===== src/rtl/seg7_scan_driver.sv =====
// ---------------------------------------------------------------------------
// seg7_scan_driver
//
// Time-multiplexed driver for a 4-digit common-anode seven-segment display.
// Each digit is lit for REFRESH_DIV clocks, separated by GAP_CYCLES clocks
// with every anode off to prevent ghosting. The input word, decimal points
// and blanking mode are sampled once per frame when digit 0 comes up, so a
// frame never mixes two input values. All pin outputs come straight from
// flops that load on the same edge as the scan state change.
//
// Ports:
//   clk      - system clock
//   clr      - asynchronous active-high reset; display goes dark at once
//   value    - four hex digits, digit k = value[4k+3:4k], digit 0 rightmost
//   dp_in    - decimal point request per digit, active-high
//   blank_lz - 1 = blank leading zero digits (digit 0 is always shown)
//   an       - anode enables, active-low, an[k] = digit k
//   seg      - cathodes {g,f,e,d,c,b,a}, active-low
//   dp       - decimal point cathode, active-low
// ---------------------------------------------------------------------------
module seg7_scan_driver #(
    parameter int REFRESH_DIV = 100000,
    parameter int GAP_CYCLES  = 64
) (
    input  logic        clk,
    input  logic        clr,
    input  logic [15:0] value,
    input  logic [3:0]  dp_in,
    input  logic        blank_lz,
    output logic [3:0]  an,
    output logic [6:0]  seg,
    output logic        dp
);

    localparam int PW = $clog2(REFRESH_DIV);
    localparam int GW = $clog2(GAP_CYCLES + 1);
    localparam logic [PW-1:0] PRESC_LAST = PW'(REFRESH_DIV - 1);
    localparam logic [GW-1:0] GAP_LAST   = GW'(GAP_CYCLES - 1);

    typedef enum logic {
        ST_GAP  = 1'b0,
        ST_SHOW = 1'b1
    } state_t;

    state_t          state_q, state_d;
    logic [1:0]      idx_q, idx_d;
    logic [PW-1:0]   presc_q, presc_d;
    logic [GW-1:0]   gap_q, gap_d;
    logic [15:0]     value_q, value_d;
    logic [3:0]      dp_q, dp_d;
    logic            blz_q, blz_d;
    logic [3:0]      an_q, an_d;
    logic [6:0]      seg_q, seg_d;
    logic            dpo_q, dpo_d;

    // Active-low gfedcba encoding of one hex nibble.
    function automatic logic [6:0] hex_to_seg(input logic [3:0] nib);
        logic [6:0] s;
        case (nib)
            4'h0: s = 7'h40;
            4'h1: s = 7'h79;
            4'h2: s = 7'h24;
            4'h3: s = 7'h30;
            4'h4: s = 7'h19;
            4'h5: s = 7'h12;
            4'h6: s = 7'h02;
            4'h7: s = 7'h78;
            4'h8: s = 7'h00;
            4'h9: s = 7'h10;
            4'hA: s = 7'h08;
            4'hB: s = 7'h03;
            4'hC: s = 7'h46;
            4'hD: s = 7'h21;
            4'hE: s = 7'h06;
            default: s = 7'h0E;
        endcase
        return s;
    endfunction

    // The digit about to be lit. When it is digit 0 the frame latch loads on
    // the same edge, so the display data must bypass the latch and come
    // straight from the inputs; otherwise it comes from the latched frame.
    logic [1:0]  next_idx;
    logic        frame_start;
    logic [15:0] sel_value;
    logic [3:0]  sel_dp;
    logic        sel_blz;
    logic [3:0]  blank_vec;
    logic [3:0]  show_an;
    logic [6:0]  show_seg;
    logic        show_dp;

    assign next_idx    = idx_q + 2'd1;
    assign frame_start = (next_idx == 2'd0);
    assign sel_value   = frame_start ? value    : value_q;
    assign sel_dp      = frame_start ? dp_in    : dp_q;
    assign sel_blz     = frame_start ? blank_lz : blz_q;

    // Digit k is a leading zero when it and every digit above it are zero.
    assign blank_vec[0] = 1'b0;
    generate
        for (genvar gi = 1; gi < 4; gi++) begin : g_blank
            assign blank_vec[gi] = sel_blz & (sel_value[15:4*gi] == '0);
        end
    endgenerate

    always_comb begin
        show_an  = ~(4'b0001 << next_idx);
        show_seg = hex_to_seg(sel_value[{next_idx, 2'b00} +: 4]);
        show_dp  = ~sel_dp[next_idx];
        if (blank_vec[next_idx]) begin
            show_an  = 4'b1111;
            show_seg = 7'h7F;
            show_dp  = 1'b1;
        end
    end

    always_comb begin
        state_d = state_q;
        idx_d   = idx_q;
        presc_d = presc_q;
        gap_d   = gap_q;
        value_d = value_q;
        dp_d    = dp_q;
        blz_d   = blz_q;
        an_d    = an_q;
        seg_d   = seg_q;
        dpo_d   = dpo_q;
        case (state_q)
            ST_SHOW: begin
                if (presc_q == PRESC_LAST) begin
                    presc_d = '0;
                    state_d = ST_GAP;
                    an_d    = 4'b1111;
                    seg_d   = 7'h7F;
                    dpo_d   = 1'b1;
                end else begin
                    presc_d = presc_q + 1'b1;
                end
            end
            default: begin
                if (gap_q == GAP_LAST) begin
                    gap_d   = '0;
                    idx_d   = next_idx;
                    state_d = ST_SHOW;
                    an_d    = show_an;
                    seg_d   = show_seg;
                    dpo_d   = show_dp;
                    if (frame_start) begin
                        value_d = value;
                        dp_d    = dp_in;
                        blz_d   = blank_lz;
                    end
                end else begin
                    gap_d = gap_q + 1'b1;
                end
            end
        endcase
    end

    always_ff @(posedge clk or posedge clr) begin
        if (clr) begin
            state_q <= ST_GAP;
            idx_q   <= 2'd3;
            presc_q <= '0;
            gap_q   <= '0;
            value_q <= '0;
            dp_q    <= '0;
            blz_q   <= 1'b0;
            an_q    <= 4'b1111;
            seg_q   <= 7'h7F;
            dpo_q   <= 1'b1;
        end else begin
            state_q <= state_d;
            idx_q   <= idx_d;
            presc_q <= presc_d;
            gap_q   <= gap_d;
            value_q <= value_d;
            dp_q    <= dp_d;
            blz_q   <= blz_d;
            an_q    <= an_d;
            seg_q   <= seg_d;
            dpo_q   <= dpo_d;
        end
    end

    assign an  = an_q;
    assign seg = seg_q;
    assign dp  = dpo_q;

endmodule

===== config.mk =====
export PLATFORM = asap7
export DESIGN_NAME = seg7_scan_driver
export DESIGN_NICKNAME = d
export VERILOG_FILES = /design/src/rtl/seg7_scan_driver.sv
export SDC_FILE = /design/constraint.sdc
export NUM_CORES = 1
export LEC_CHECK = 0
export ABC_AREA = 1
export BUFFER_PORTS_ARGS = -buffer_cell BUFx2_ASAP7_75t_R
export CAP_MARGIN = 20
export CORE_UTILIZATION = 60
export CORNER = BC
export DETAILED_ROUTE_END_ITERATION = 16
export GPL_ROUTABILITY_DRIVEN = 0
export PLACE_DENSITY = 0.87
export REMOVE_ABC_BUFFERS = 1
export SYNTH_ARGS = -nofsm -noshare
export SYNTH_HDL_FRONTEND = slang
export SYNTH_SLANG_ARGS = --single-unit

===== constraint.sdc =====
# times in ps, capacitances in fF
create_clock -name clk -period 255 [get_ports clk]
set_input_delay 76.5 -clock clk [delete_from_list [all_inputs] [get_ports clk]]
set_output_delay 76.5 -clock clk [all_outputs]
set_load 1 [all_outputs]

* Word level (Yosys, flattened, before mapping)
Memory sizes are Yosys's and may differ from the RTL's.
Cells that the tools add are included.
** Operators by class
- Muxes and demuxes :: 24
- Shift-type cells :: 2
- $add $sub $neg :: 3
- $lt $le $gt $ge :: 1
- Reduce and logical (&&, ||, !) cells :: 7
- Equal/unequal tests :: 3
- Bitwise gates (word level) :: 6
** Operators with widths (count)
- 2-to-1 mux 7 bit :: 5
- 2-to-1 mux 4 bit :: 5
- adder 17 x 1 -> 17 bit (second input constant) :: 1
- == test 17 bit (second input constant) :: 1
- 2-to-1 mux 17 bit :: 1
- 2-to-1 mux 16 bit :: 1
- variable part select 16 x 5 -> 4 bit :: 1
- zero test 12 bit :: 1
- 2-to-1 mux 1 bit :: 10
- zero test 8 bit :: 1
- adder 7 x 1 -> 7 bit (second input constant) :: 1
- == test 7 x 6 -> 1 bit (second input constant) :: 1
- binary-select mux 1 bit (select 2 bit) :: 2
- zero test 4 bit :: 1
- inverter 4 bit :: 1
- AND reduction 2 bit :: 2
- << shifter 1 x 2 -> 4 bit (first input constant) :: 1
- bitwise AND 1 bit :: 3
- < comparator 2 x 3 -> 1 bit (second input constant) :: 1
- adder 2 x 1 -> 2 bit (second input constant) :: 1
- zero test 2 bit :: 1
- inequality test 2 x 1 -> 1 bit (second input constant) :: 1
- inverter 1 bit :: 2
- nonzero test 2 bit :: 1
** Storage, ports and cells
- Memories :: 1
- ROM bits :: 112
- Output and inout bits :: 12
- Word-level logic and storage cells :: 57
- Flip-flop bits (word level) :: 60
** Memories
- (name not given) :: depth 16, bits a word 7, rd ports 1, clocked after memory_dff 0, write ports 0, RTL line 59 : case (nib)

* Longest topological paths before layout
Gate-level depths: netlist (run 1).
- Word-level depth :: 10
- Gate-level depth with buffers :: 11
- Gate-level depth less buffers :: 10

* Worst setup path after synthesis (run 1)
Ideal clock, no wire load.
- Path type :: register -> register
- From :: register state_q
- To :: register an_q[1] (netlist: an[1])
- Cell stages (with the launch flop) :: 11
- Data required time :: 240.3 ps
- Buffers on the path :: 2
- Arrival time :: 201.9 ps
- Slack :: 38.5 ps
- Library setup time :: 14.7 ps
- Cell sequence :: DFFASRHQNx1 -> BUFx6f -> NAND2x2 -> NOR2x2 -> NAND3x2 -> NOR3x2 -> NAND2x2 -> BUFx6f -> NAND2x2 -> NAND2x1 -> OA21x2
** Between the ends
- Word-level cells in the longest chain between the ends :: 2
- Elaborated cells on any way between the ends :: 4
** RTL lines
- from (decl) :: RTL line 45 : state_t state_q, state_d;
- from (signal assigned) :: RTL line 174 : state_q <= state_d;
- inequality test 2 x 1 -> 1 bit (no line) or nonzero test 2 bit (tied branches)
- AND reduction 2 bit (no line)
- to (signal assigned) :: RTL line 181 : an_q <= an_d;
- to (decl) :: RTL line 52 : logic [3:0] an_q, an_d;
Several ways; a longest one is shown, not always the timed one.
A chain may end at the register's enable or synchronous reset.

* Worst setup path in the final report (run 1)
- From :: register idx_q[1]
- To :: register an_q[2] (netlist: an[2])
** Between the ends
- Word-level cells in the longest chain between the ends :: 10
- Elaborated cells on any way between the ends :: 17
** RTL lines
- from (decl) :: RTL line 46 : logic [1:0] idx_q, idx_d;
- from (signal assigned) :: RTL line 175 : idx_q <= idx_d;
- adder 2 x 1 -> 2 bit * :: RTL line 93 : assign next_idx = idx_q + 2'd1;
- zero test 2 bit :: RTL line 94 : assign frame_start = (next_idx == 2'd0);
- 2-to-1 mux 16 bit
- zero test 12 bit, or another cell as far along :: RTL line 103 : assign blank_vec[gi] = sel_blz & (sel_value[15:4*gi] == '0);
- bitwise AND 1 bit :: RTL line 103
- binary-select mux 1 bit (select 2 bit) :: RTL line 111 : if (blank_vec[next_idx]) begin
- 2-to-1 mux 1 bit (implied by the code) :: RTL line 111
- 2-to-1 mux 4 bit * :: RTL line 111
- 2-to-1 mux 4 bit * :: RTL line 142 : if (gap_q == GAP_LAST) begin
- 2-to-1 mux 4 bit * :: RTL line 129 : case (state_q)
Every way passes the cells marked *; elsewhere a longest branch is shown, timed or not. The select of a mux whose other input is x is not followed.

==> results of run 1 <==
[placed cells by master (no fill, tap or decap), types with 2 or more instances in the layout]
cell / netlist / layout
AND2x2: 10 / 10
AND3x1: 13 / 13
AND4x1: 3 / 3
AO21x1: 23 / 23
AOI21x1: 18 / 18
AOI22x1: 7 / 7
BUFx2: 2 / 39
BUFx3: 1 / 14
BUFx6f: 7 / 2
DFFASRHQNx1: 55 / 55
INVx1: 49 / 49
INVx2: 2 / 2
INVx3: 2 / 2
INVx5: 0 / 2
NAND2x1: 36 / 36
NAND2x2: 4 / 4
NAND3x1: 4 / 4
NOR2x1: 49 / 49
NOR2x2: 7 / 7
NOR3x1: 6 / 6
OA21x2: 7 / 7
OAI21x1: 32 / 32
OAI22x1: 7 / 7
OR2x2: 2 / 2
TIEHIx1: 1 / 55
XNOR2x2: 3 / 3
XOR2x2: 11 / 11
[per-layer routing]
metal	vias up	part of all wire, %	global-route usage, %
M4	27	9.7	2.002
M2	1926	35	21.12
M6	0	0	0
M7	-	0	0
M1	1322	-	-
M3	220	52	19.33
M5	0	2.8	2.078
[worst paths after layout]
| path | to | cells past startpoint | slack [ps] | start |
|---|---|---|---|---|
| max | an[2] | 10 | 11 | idx_q[1] |
| min | value_q[15] | 2 | 37 | clr |
| max reg2reg | an[2] | 10 | 11 | idx_q[1] |
| min reg2reg | an[0] | 1 | 39 | an[0] |
| max in group asynchronous | seg[3] | 3 | 133 | clr |
| min in group clk | an[0] | 1 | 39 | an[0] |
[state kept, by name (all words and copies together) (netlist names)]
| signal | cells |
|---|---|
| dp | 1 |
| presc_q | 17 |
| dp_q | 3 |
| gap_q | 7 |
| seg | 7 |
| blz_q | 1 |
| an | 4 |
| idx_q | 2 |
| value_q | 12 |
| state_q | 1 |
[cell families (layout without fill, tap and decap cells)]
logic type,after synthesis,after routing,synth area share [%]
AOI/OAI and AO/OA,95,95,20.79
xor gates and xnor gates,14,14,4.356
buffers and inverters,64,111,7.327
DFF,55,55,40.45
other,1,55,0.08487
and+or+nand+nor,138,138,26.99
[metrics by stage]
step | util, % | power (W) | cells | worst slack (ps)
5_1_grt | 69.80 | 0.0003946 | 536 | 2.601
6_report | 69.80 | 0.0003830 | 536 | 10.53
3_5_place_dp | 68.71 | 0.0002385 | 525 | 2.858
3_3_place_gp | 68.71 | 0.0002383 | 525 | 11.13
4_1_cts | 69.80 | 0.0003849 | 536 | 13.75
2_1_floorplan | - | 0.0002265 | 410 | -18.19
[cell usage after synthesis, drive strengths merged]
cell type / count / area (sq um)
NAND3: 5 / 0.9331
AND3: 13 / 1.137
NOR3: 7 / 1.254
OA211: 1 / 0.1166
NAND2: 40 / 3.732
XNOR2: 3 / 0.4811
AND2: 10 / 0.8748
OA21: 7 / 0.7144
TIEHI: 1 / 0.04374
AND4: 3 / 0.3062
AO21: 23 / 2.012
DFFASRHQN: 55 / 20.85
NOR2: 56 / 5.307
INV: 53 / 2.406
OAI21: 32 / 3.732
AOI21: 18 / 2.100
XOR2: 11 / 1.764
OR3: 1 / 0.08748
BUF: 11 / 1.371
OR4: 1 / 0.1021
AOI22: 7 / 1.021
OR2: 2 / 0.1750
OAI22: 7 / 1.021
[where the power goes]
group	total, W	leakage [nW]	switching [W]	internal (W)
Clock	0.000151	0.446	0.000113	0.0000379
Combinational	0.0000261	26.4	0.0000185	0.00000763
Sequential	0.000206	6.00	0	0.000206
Total	0.000383	32.9	0.000132	0.000251
[layout make-up]
type	instances	area share (%)
clock buffer	5	0.6161
clock inverter	3	0.4929
inverter	53	4.066
multi-input combinational	247	45.42
sequential	55	35.24
tap	68	3.351
tie	55	4.066
timing repair buffer	50	6.752
[repair_timing]
item | 4_1_cts | 5_1_grt
setup buffers | 3 | 0
setup endpoints to repair | 3 | 0
hold endpoints to repair | 0 | 0
==> results.cfg, run 1 <==
[timing]
rsz0062_at_grt = false
fin_crit_sh_pct = 95.87
slew_violations = 0
fin_setup_tns_ps = 0
fmax_mhz = 4090
hold_ws_ps = 36.55
finalClockSkew_ps = 6.623
slew_headroom_pct = 79.10
timing.final.crit_period_ps = 244.5
setup_viol = 0
worst_pin_slew_ps = 66.87
hold_viol = 0

[routing]
ant_nets = 0
drc = 0
wl_m3_um = 457
drt_iter0_drc = 77
via_count = 3495
drt_wl_total_um = 879
wl_m2_um = 310
vias_per_cell = 6.521
wl_m4_um = 85
dr.pass1.iters = 4
post_drt_wl_per_cell_um = 1.640

[synthesis]
synthCells = 367
ys_seq_area_share_pct = 40.45
avgSynthCellArea_sq_um = 0.1404
ys_ff_latch = 55
syn_area_sq_um = 51.54
synth_cell_types = 32
ys_warn_count = 1

[layout]
diodes = 0
final_area_sq_um = 59.17
seq_area_sq_um = 20.85
area_growth_pct = 14.80
multiInputGateArea_sq_um = 26.87
nets = 490
drive_above_1_share_pct = 23.29
n_fill_cell = 436

[clock_network]
cts_made_buffers = 5
clock_latency_ps = 47
clkTransAtPathRegs_ps = 40
cts_tree = done
cts_hold_buf = 0
clockBufferDepth = 2
cts_max_level = 2
cts_root_buf = BUFx2
clock_sinks = 55
cts_repair_resize_count = 0

[setup_path]
slowest_delay_ps = 52
path_cells = BUFx6f > INVx3 > NAND2x2 > OAI21x1 > NAND2x1 > NOR2x1 > NAND2x1 > OAI21x1 > NOR2x2 > AOI22x1
slowest_stage = DFFASRHQNx1
worstPathArrival_ps = 274
cp_top_family = simple AND/OR/NAND/NOR gates
crit_path_start_kind = flip-flop
critPathMaxFanout = 14
path_buf_inv = 2
critPathCaptureType = flip-flop
worstSetupPathType = reg2reg
worstPathRequired_ps = 285

[die]
dieArea_sq_um = 127.0
fp.coreArea_sq_um = 84.77
rows = 34
initial_core_util_pct = 60.80
die_y_um = 11.27
die_w_um = 11.27
ios = 35

[run]
cap_violations = 0

[placement]
hpwl_um = 699.2
port_buffers = 34
post_dp_cell_area_sq_um = 58.25

[grt]
grt_pass1_vias = 3352
grt_max_degree = 23
grt_overflow = 0
grt_pass1_wl_um = 1509
track_usage_pct = 9.140

[worst_hold_path]
hold_path_class = in2async

[run_status]
status = finished clean

[pwr]
p_leak_nw = 32.87
p_per_area_nw_per_um2 = 6473
vdd_ir_drop_max_v = 0.003060
(Power assumes the default switching activity.)
==> run 2: changes to the inputs <==
- RECOVER_POWER: not set -> 25
==> results.cfg, run 2 (synthesis gave the netlist of run 1 again) <==
[run_status]
status = finished clean

[timing]
hold_viol = 0
hold_ws_ps = 35.91
fin_setup_tns_ps = 0
worst_pin_slew_ps = 70.07
fmax_mhz = 4084
fin_crit_sh_pct = 96.03
timing.final.crit_period_ps = 244.9
setup_viol = 0
rsz0062_at_grt = false
finalClockSkew_ps = 6.633
slew_violations = 0
slew_headroom_pct = 78.10
fin_ws_ps = 10.12

[setup_path]
critPathCaptureType = flip-flop
critPathMaxFanout = 14
worstPathRequired_ps = 285
worstPathArrival_ps = 275
slowest_delay_ps = 52
slowest_stage = DFFASRHQNx1
reg2regPathDepth = 10
worstSetupPathType = reg2reg
crit_path_start_kind = flip-flop
path_cells = BUFx6f > INVx3 > NAND2x2 > OAI21x1 > NAND2x1 > NOR2x1 > NAND2x1 > OAI21x1 > NOR2x2 > AOI22x1

[layout]
final_area_sq_um = 59.08
layout_common_cells = DFFASRHQNx1 (55), TIEHIx1 (55), INVx1 (49), NOR2x1 (49), BUFx2 (41)
diodes = 0
largest-register = presc_q
nets = 490
n_fill_cell = 437
multiInputGateArea_sq_um = 26.87
top_regs = presc_q (17), value_q (12)
largest_reg_flops = 17
drive_above_1_share_pct = 23.29
area_growth_pct = 14.63
seq_area_sq_um = 20.85

[routing]
via_count = 3489
vias_per_cell = 6.509
post_drt_wl_per_cell_um = 1.636
drt_iter0_drc = 74
drt_wl_total_um = 877
dr.pass1.iters = 4
drc = 0
ant_nets = 0

[grt]
grt_pass1_wl_um = 1509
grt_max_degree = 23
grt_pass1_vias = 3352
track_usage_pct = 9.140
grt_overflow = 0

[clock_network]
cts_max_level = 2
clock_sinks = 55
post-cts-setup-buffers = 3
clockBufferDepth = 2
cts_repair_resize_count = 0
cts_root_buf = BUFx2
cts_hold_buf = 0
clock_latency_ps = 47
cts_made_buffers = 5
clkTransAtPathRegs_ps = 39
cts_tree = done

[pwr]
vdd_ir_drop_max_v = 0.003061
p_per_area_nw_per_um2 = 6465
p_leak_nw = 32.76

[placement]
port_buffers = 34
hpwl_um = 699.2
preCtsSetupSlack_ps = 2.858
post_dp_cell_area_sq_um = 58.25

[die]
die_w_um = 11.27
initial_core_util_pct = 60.80
die_y_um = 11.27
ios = 35
fp.coreArea_sq_um = 84.77
dieArea_sq_um = 127.0
rows = 34

[worst_hold_path]
hold_path_class = in2async

[run]
cap_violations = 0
run 2: changes by cell type in the layout (fill, tap and decap cells not counted):
cell / previous run / this run
BUFx2: 39 / 41
BUFx6f: 2 / 1
BUFx3: 14 / 13
run 2: path summary, 6_finish.rpt:
kind                          start          end  slack [ps]
min                             clr  value_q[14]          36
max                        idx_q[1]        an[2]          10
max in group asynchronous       clr       seg[3]         135
min in group clk              an[0]        an[0]          39
min reg2reg                   an[0]        an[0]          39
max reg2reg                idx_q[1]        an[2]          10
run 2: stage by stage:
step                      utilization [%]  total power [W]  cells
after floorplan                         -        0.0002265    410
after global placement              68.71        0.0002383    525
after detailed placement            68.71        0.0002385    525
after CTS                           69.80        0.0003849    536
after global routing                69.69        0.0003939    536
final                               69.69        0.0003820    536
run 2: critical path, delay by kind of cell (launching register included):
family	cells	cell delay [ps]
flops	1	52
buf+inv	2	37
compound gates	3	56
simple gates	5	78
run 2: area by class of cell:
type	instances	share of cell area [%]
well taps	68	3.356
clock buffers	5	0.6170
tie cells	55	4.072
multi-input cells	247	45.48
repair buffers	50	6.614
inverters	53	4.072
flip-flops and latches	55	35.29
clock inverters	3	0.4936
run 2: per-layer routing:
layer / up-vias / wire, um / track usage, % / share of wire, %
M7: - / 0 / 0 / 0
M6: 0 / 0 / 0 / 0
M5: 0 / 25 / 2.078 / 2.9
M4: 27 / 86 / 2.002 / 9.8
M3: 228 / 456 / 19.33 / 52
M2: 1912 / 307 / 21.12 / 35
M1: 1322 / - / - / -
run 2: report_power, final:
part	internal, W	total (W)	switching [W]
Combinational	0.00000703	0.0000254	0.0000184
Clock	0.0000378	0.000151	0.000113
Sequential	0.000206	0.000206	0
==> run 3: changes to the inputs <==
- RECOVER_POWER: 25 -> 50
==> results.cfg, run 3 (synthesis gave the netlist of run 1 again) <==
[run_status]
status = finished clean

[timing]
slew_headroom_pct = 70.69
fin_setup_tns_ps = 0
setup_viol = 0
rsz0062_at_grt = false
fmax_mhz = 4085
timing.final.crit_period_ps = 244.8
hold_viol = 0
fin_crit_sh_pct = 96.00
worst_pin_slew_ps = 93.80
slew_violations = 0
finalClockSkew_ps = 6.606

[routing]
ant_nets = 0
drc = 0
drt_iter0_drc = 74
wl_m4_um = 87
wl_m2_um = 308
post_drt_wl_per_cell_um = 1.638
dr.pass1.iters = 4
drt_wl_total_um = 878
vias_per_cell = 6.521
via_count = 3495
wl_m3_um = 457

[grt]
track_usage_pct = 9.140
grt_pass1_vias = 3352
grt_max_degree = 23
grt_overflow = 0
grt_pass1_wl_um = 1509

[layout]
layout_common_cells = DFFASRHQNx1 (55), TIEHIx1 (55), INVx1 (49), NOR2x1 (49), BUFx2 (43)
largest_reg_flops = 17
top_regs = presc_q (17), value_q (12)
seq_area_sq_um = 20.85
nets = 490
largest-register = presc_q
diodes = 0
n_fill_cell = 437
drive_above_1_share_pct = 23.29
area_growth_pct = 14.57
multiInputGateArea_sq_um = 26.87
final_util_pct = 69.66

[die]
dieArea_sq_um = 127.0
die_w_um = 11.27
die_y_um = 11.27
initial_core_util_pct = 60.80
fp.coreArea_sq_um = 84.77
rows = 34
ios = 35

[setup_path]
crit_path_start_kind = flip-flop
critPathMaxFanout = 14
slowest_delay_ps = 52
r2r_slack_ps = 10
worstSetupPathType = reg2reg
path_cells = BUFx6f > INVx3 > NAND2x2 > OAI21x1 > NAND2x1 > NOR2x1 > NAND2x1 > OAI21x1 > NOR2x2 > AOI22x1
worstPathRequired_ps = 285
worstPathArrival_ps = 275
critPathCaptureType = flip-flop
reg2regPathDepth = 10
slowest_stage = DFFASRHQNx1

[clock_network]
cts_repair_resize_count = 0
clock_sinks = 55
cts_made_buffers = 5
clock_latency_ps = 47
cts_root_buf = BUFx2
clockBufferDepth = 2
cts_hold_buf = 0
cts_max_level = 2
post-cts-setup-buffers = 3
cts_tree = done
clkTransAtPathRegs_ps = 39

[pwr]
comb_power_share_pct = 6.6
p_int_w = 0.0002505
clkPwrFrac_pct = 39.5
vdd_ir_drop_max_v = 0.003061
p_per_area_nw_per_um2 = 6464
switchingPower_w = 0.0001311
switching_share_pct = 34.35
seqPwrFrac_pct = 53.9
p_leak_nw = 32.69

[worst_hold_path]
hold_path_class = in2async

[placement]
hpwl_um = 699.2
port_buffers = 34

[run]
cap_violations = 0
-- run 3: worst paths after layout --
| kind | startpoint | end |
|---|---|---|
| max | idx_q[1] | an[2] |
| min in group clk | an[0] | an[0] |
| max in group asynchronous | clr | seg[3] |
| min | clr | value_q[15] |
| max reg2reg | idx_q[1] | an[2] |
| min reg2reg | an[0] | an[0] |
-- run 3: power by group through the flow --
stage                     clock network, W  registers, W   logic, W
after global routing              0.000161      0.000206  0.0000273
after floorplan                          0      0.000213  0.0000137
final                             0.000151      0.000206  0.0000253
after global placement                   0      0.000213  0.0000258
after CTS                         0.000153      0.000206  0.0000260
after detailed placement                 0      0.000213  0.0000260
-- run 3: metal layers --
layer  track usage, %  part of all wire [%]  vias up
M4              2.002                   9.9       27
M1                  -                     -     1322
M7                  0                     0        -
M2              21.12                    35     1916
M5              2.078                   2.8        0
M3              19.33                    52      230
M6                  0                     0        0
-- run 3: worst max-delay path: cells and delay by family (launching register included) --
| family | cells | cell delay, ps |
|---|---|---|
| AOI/OAI and AO/OA | 3 | 56 |
| DFF | 1 | 52 |
| and+or+nand+nor | 5 | 78 |
| buffers and inverters | 2 | 37 |
-- run 3: final cells by class --
cell class	count	share of cell area [%]
clock buffer	5	0.6173
clock inverter	3	0.4938
inverter	53	4.074
multi-input combinational	247	45.51
sequential	55	35.31
tap	68	3.358
tie	55	4.074
timing repair buffer	50	6.568
-- run 3: per-stage QoR --
step / std cells / instance area, sq um / worst slack [ps] / hold WS, ps / total power [W]
finish: 536 / 59.05 / 10.19 / 35.62 / 0.0003817
global route: 536 / 59.05 / 2.601 / 33.48 / 0.0003938
CTS: 536 / 59.17 / 13.75 / 36.83 / 0.0003849
detailed placement: 525 / 58.25 / 2.858 / 39.84 / 0.0002385
global placement: 525 / 58.25 / 11.13 / 39.44 / 0.0002383
floorplan: 410 / 52.53 / -18.19 / 38.28 / 0.0002265
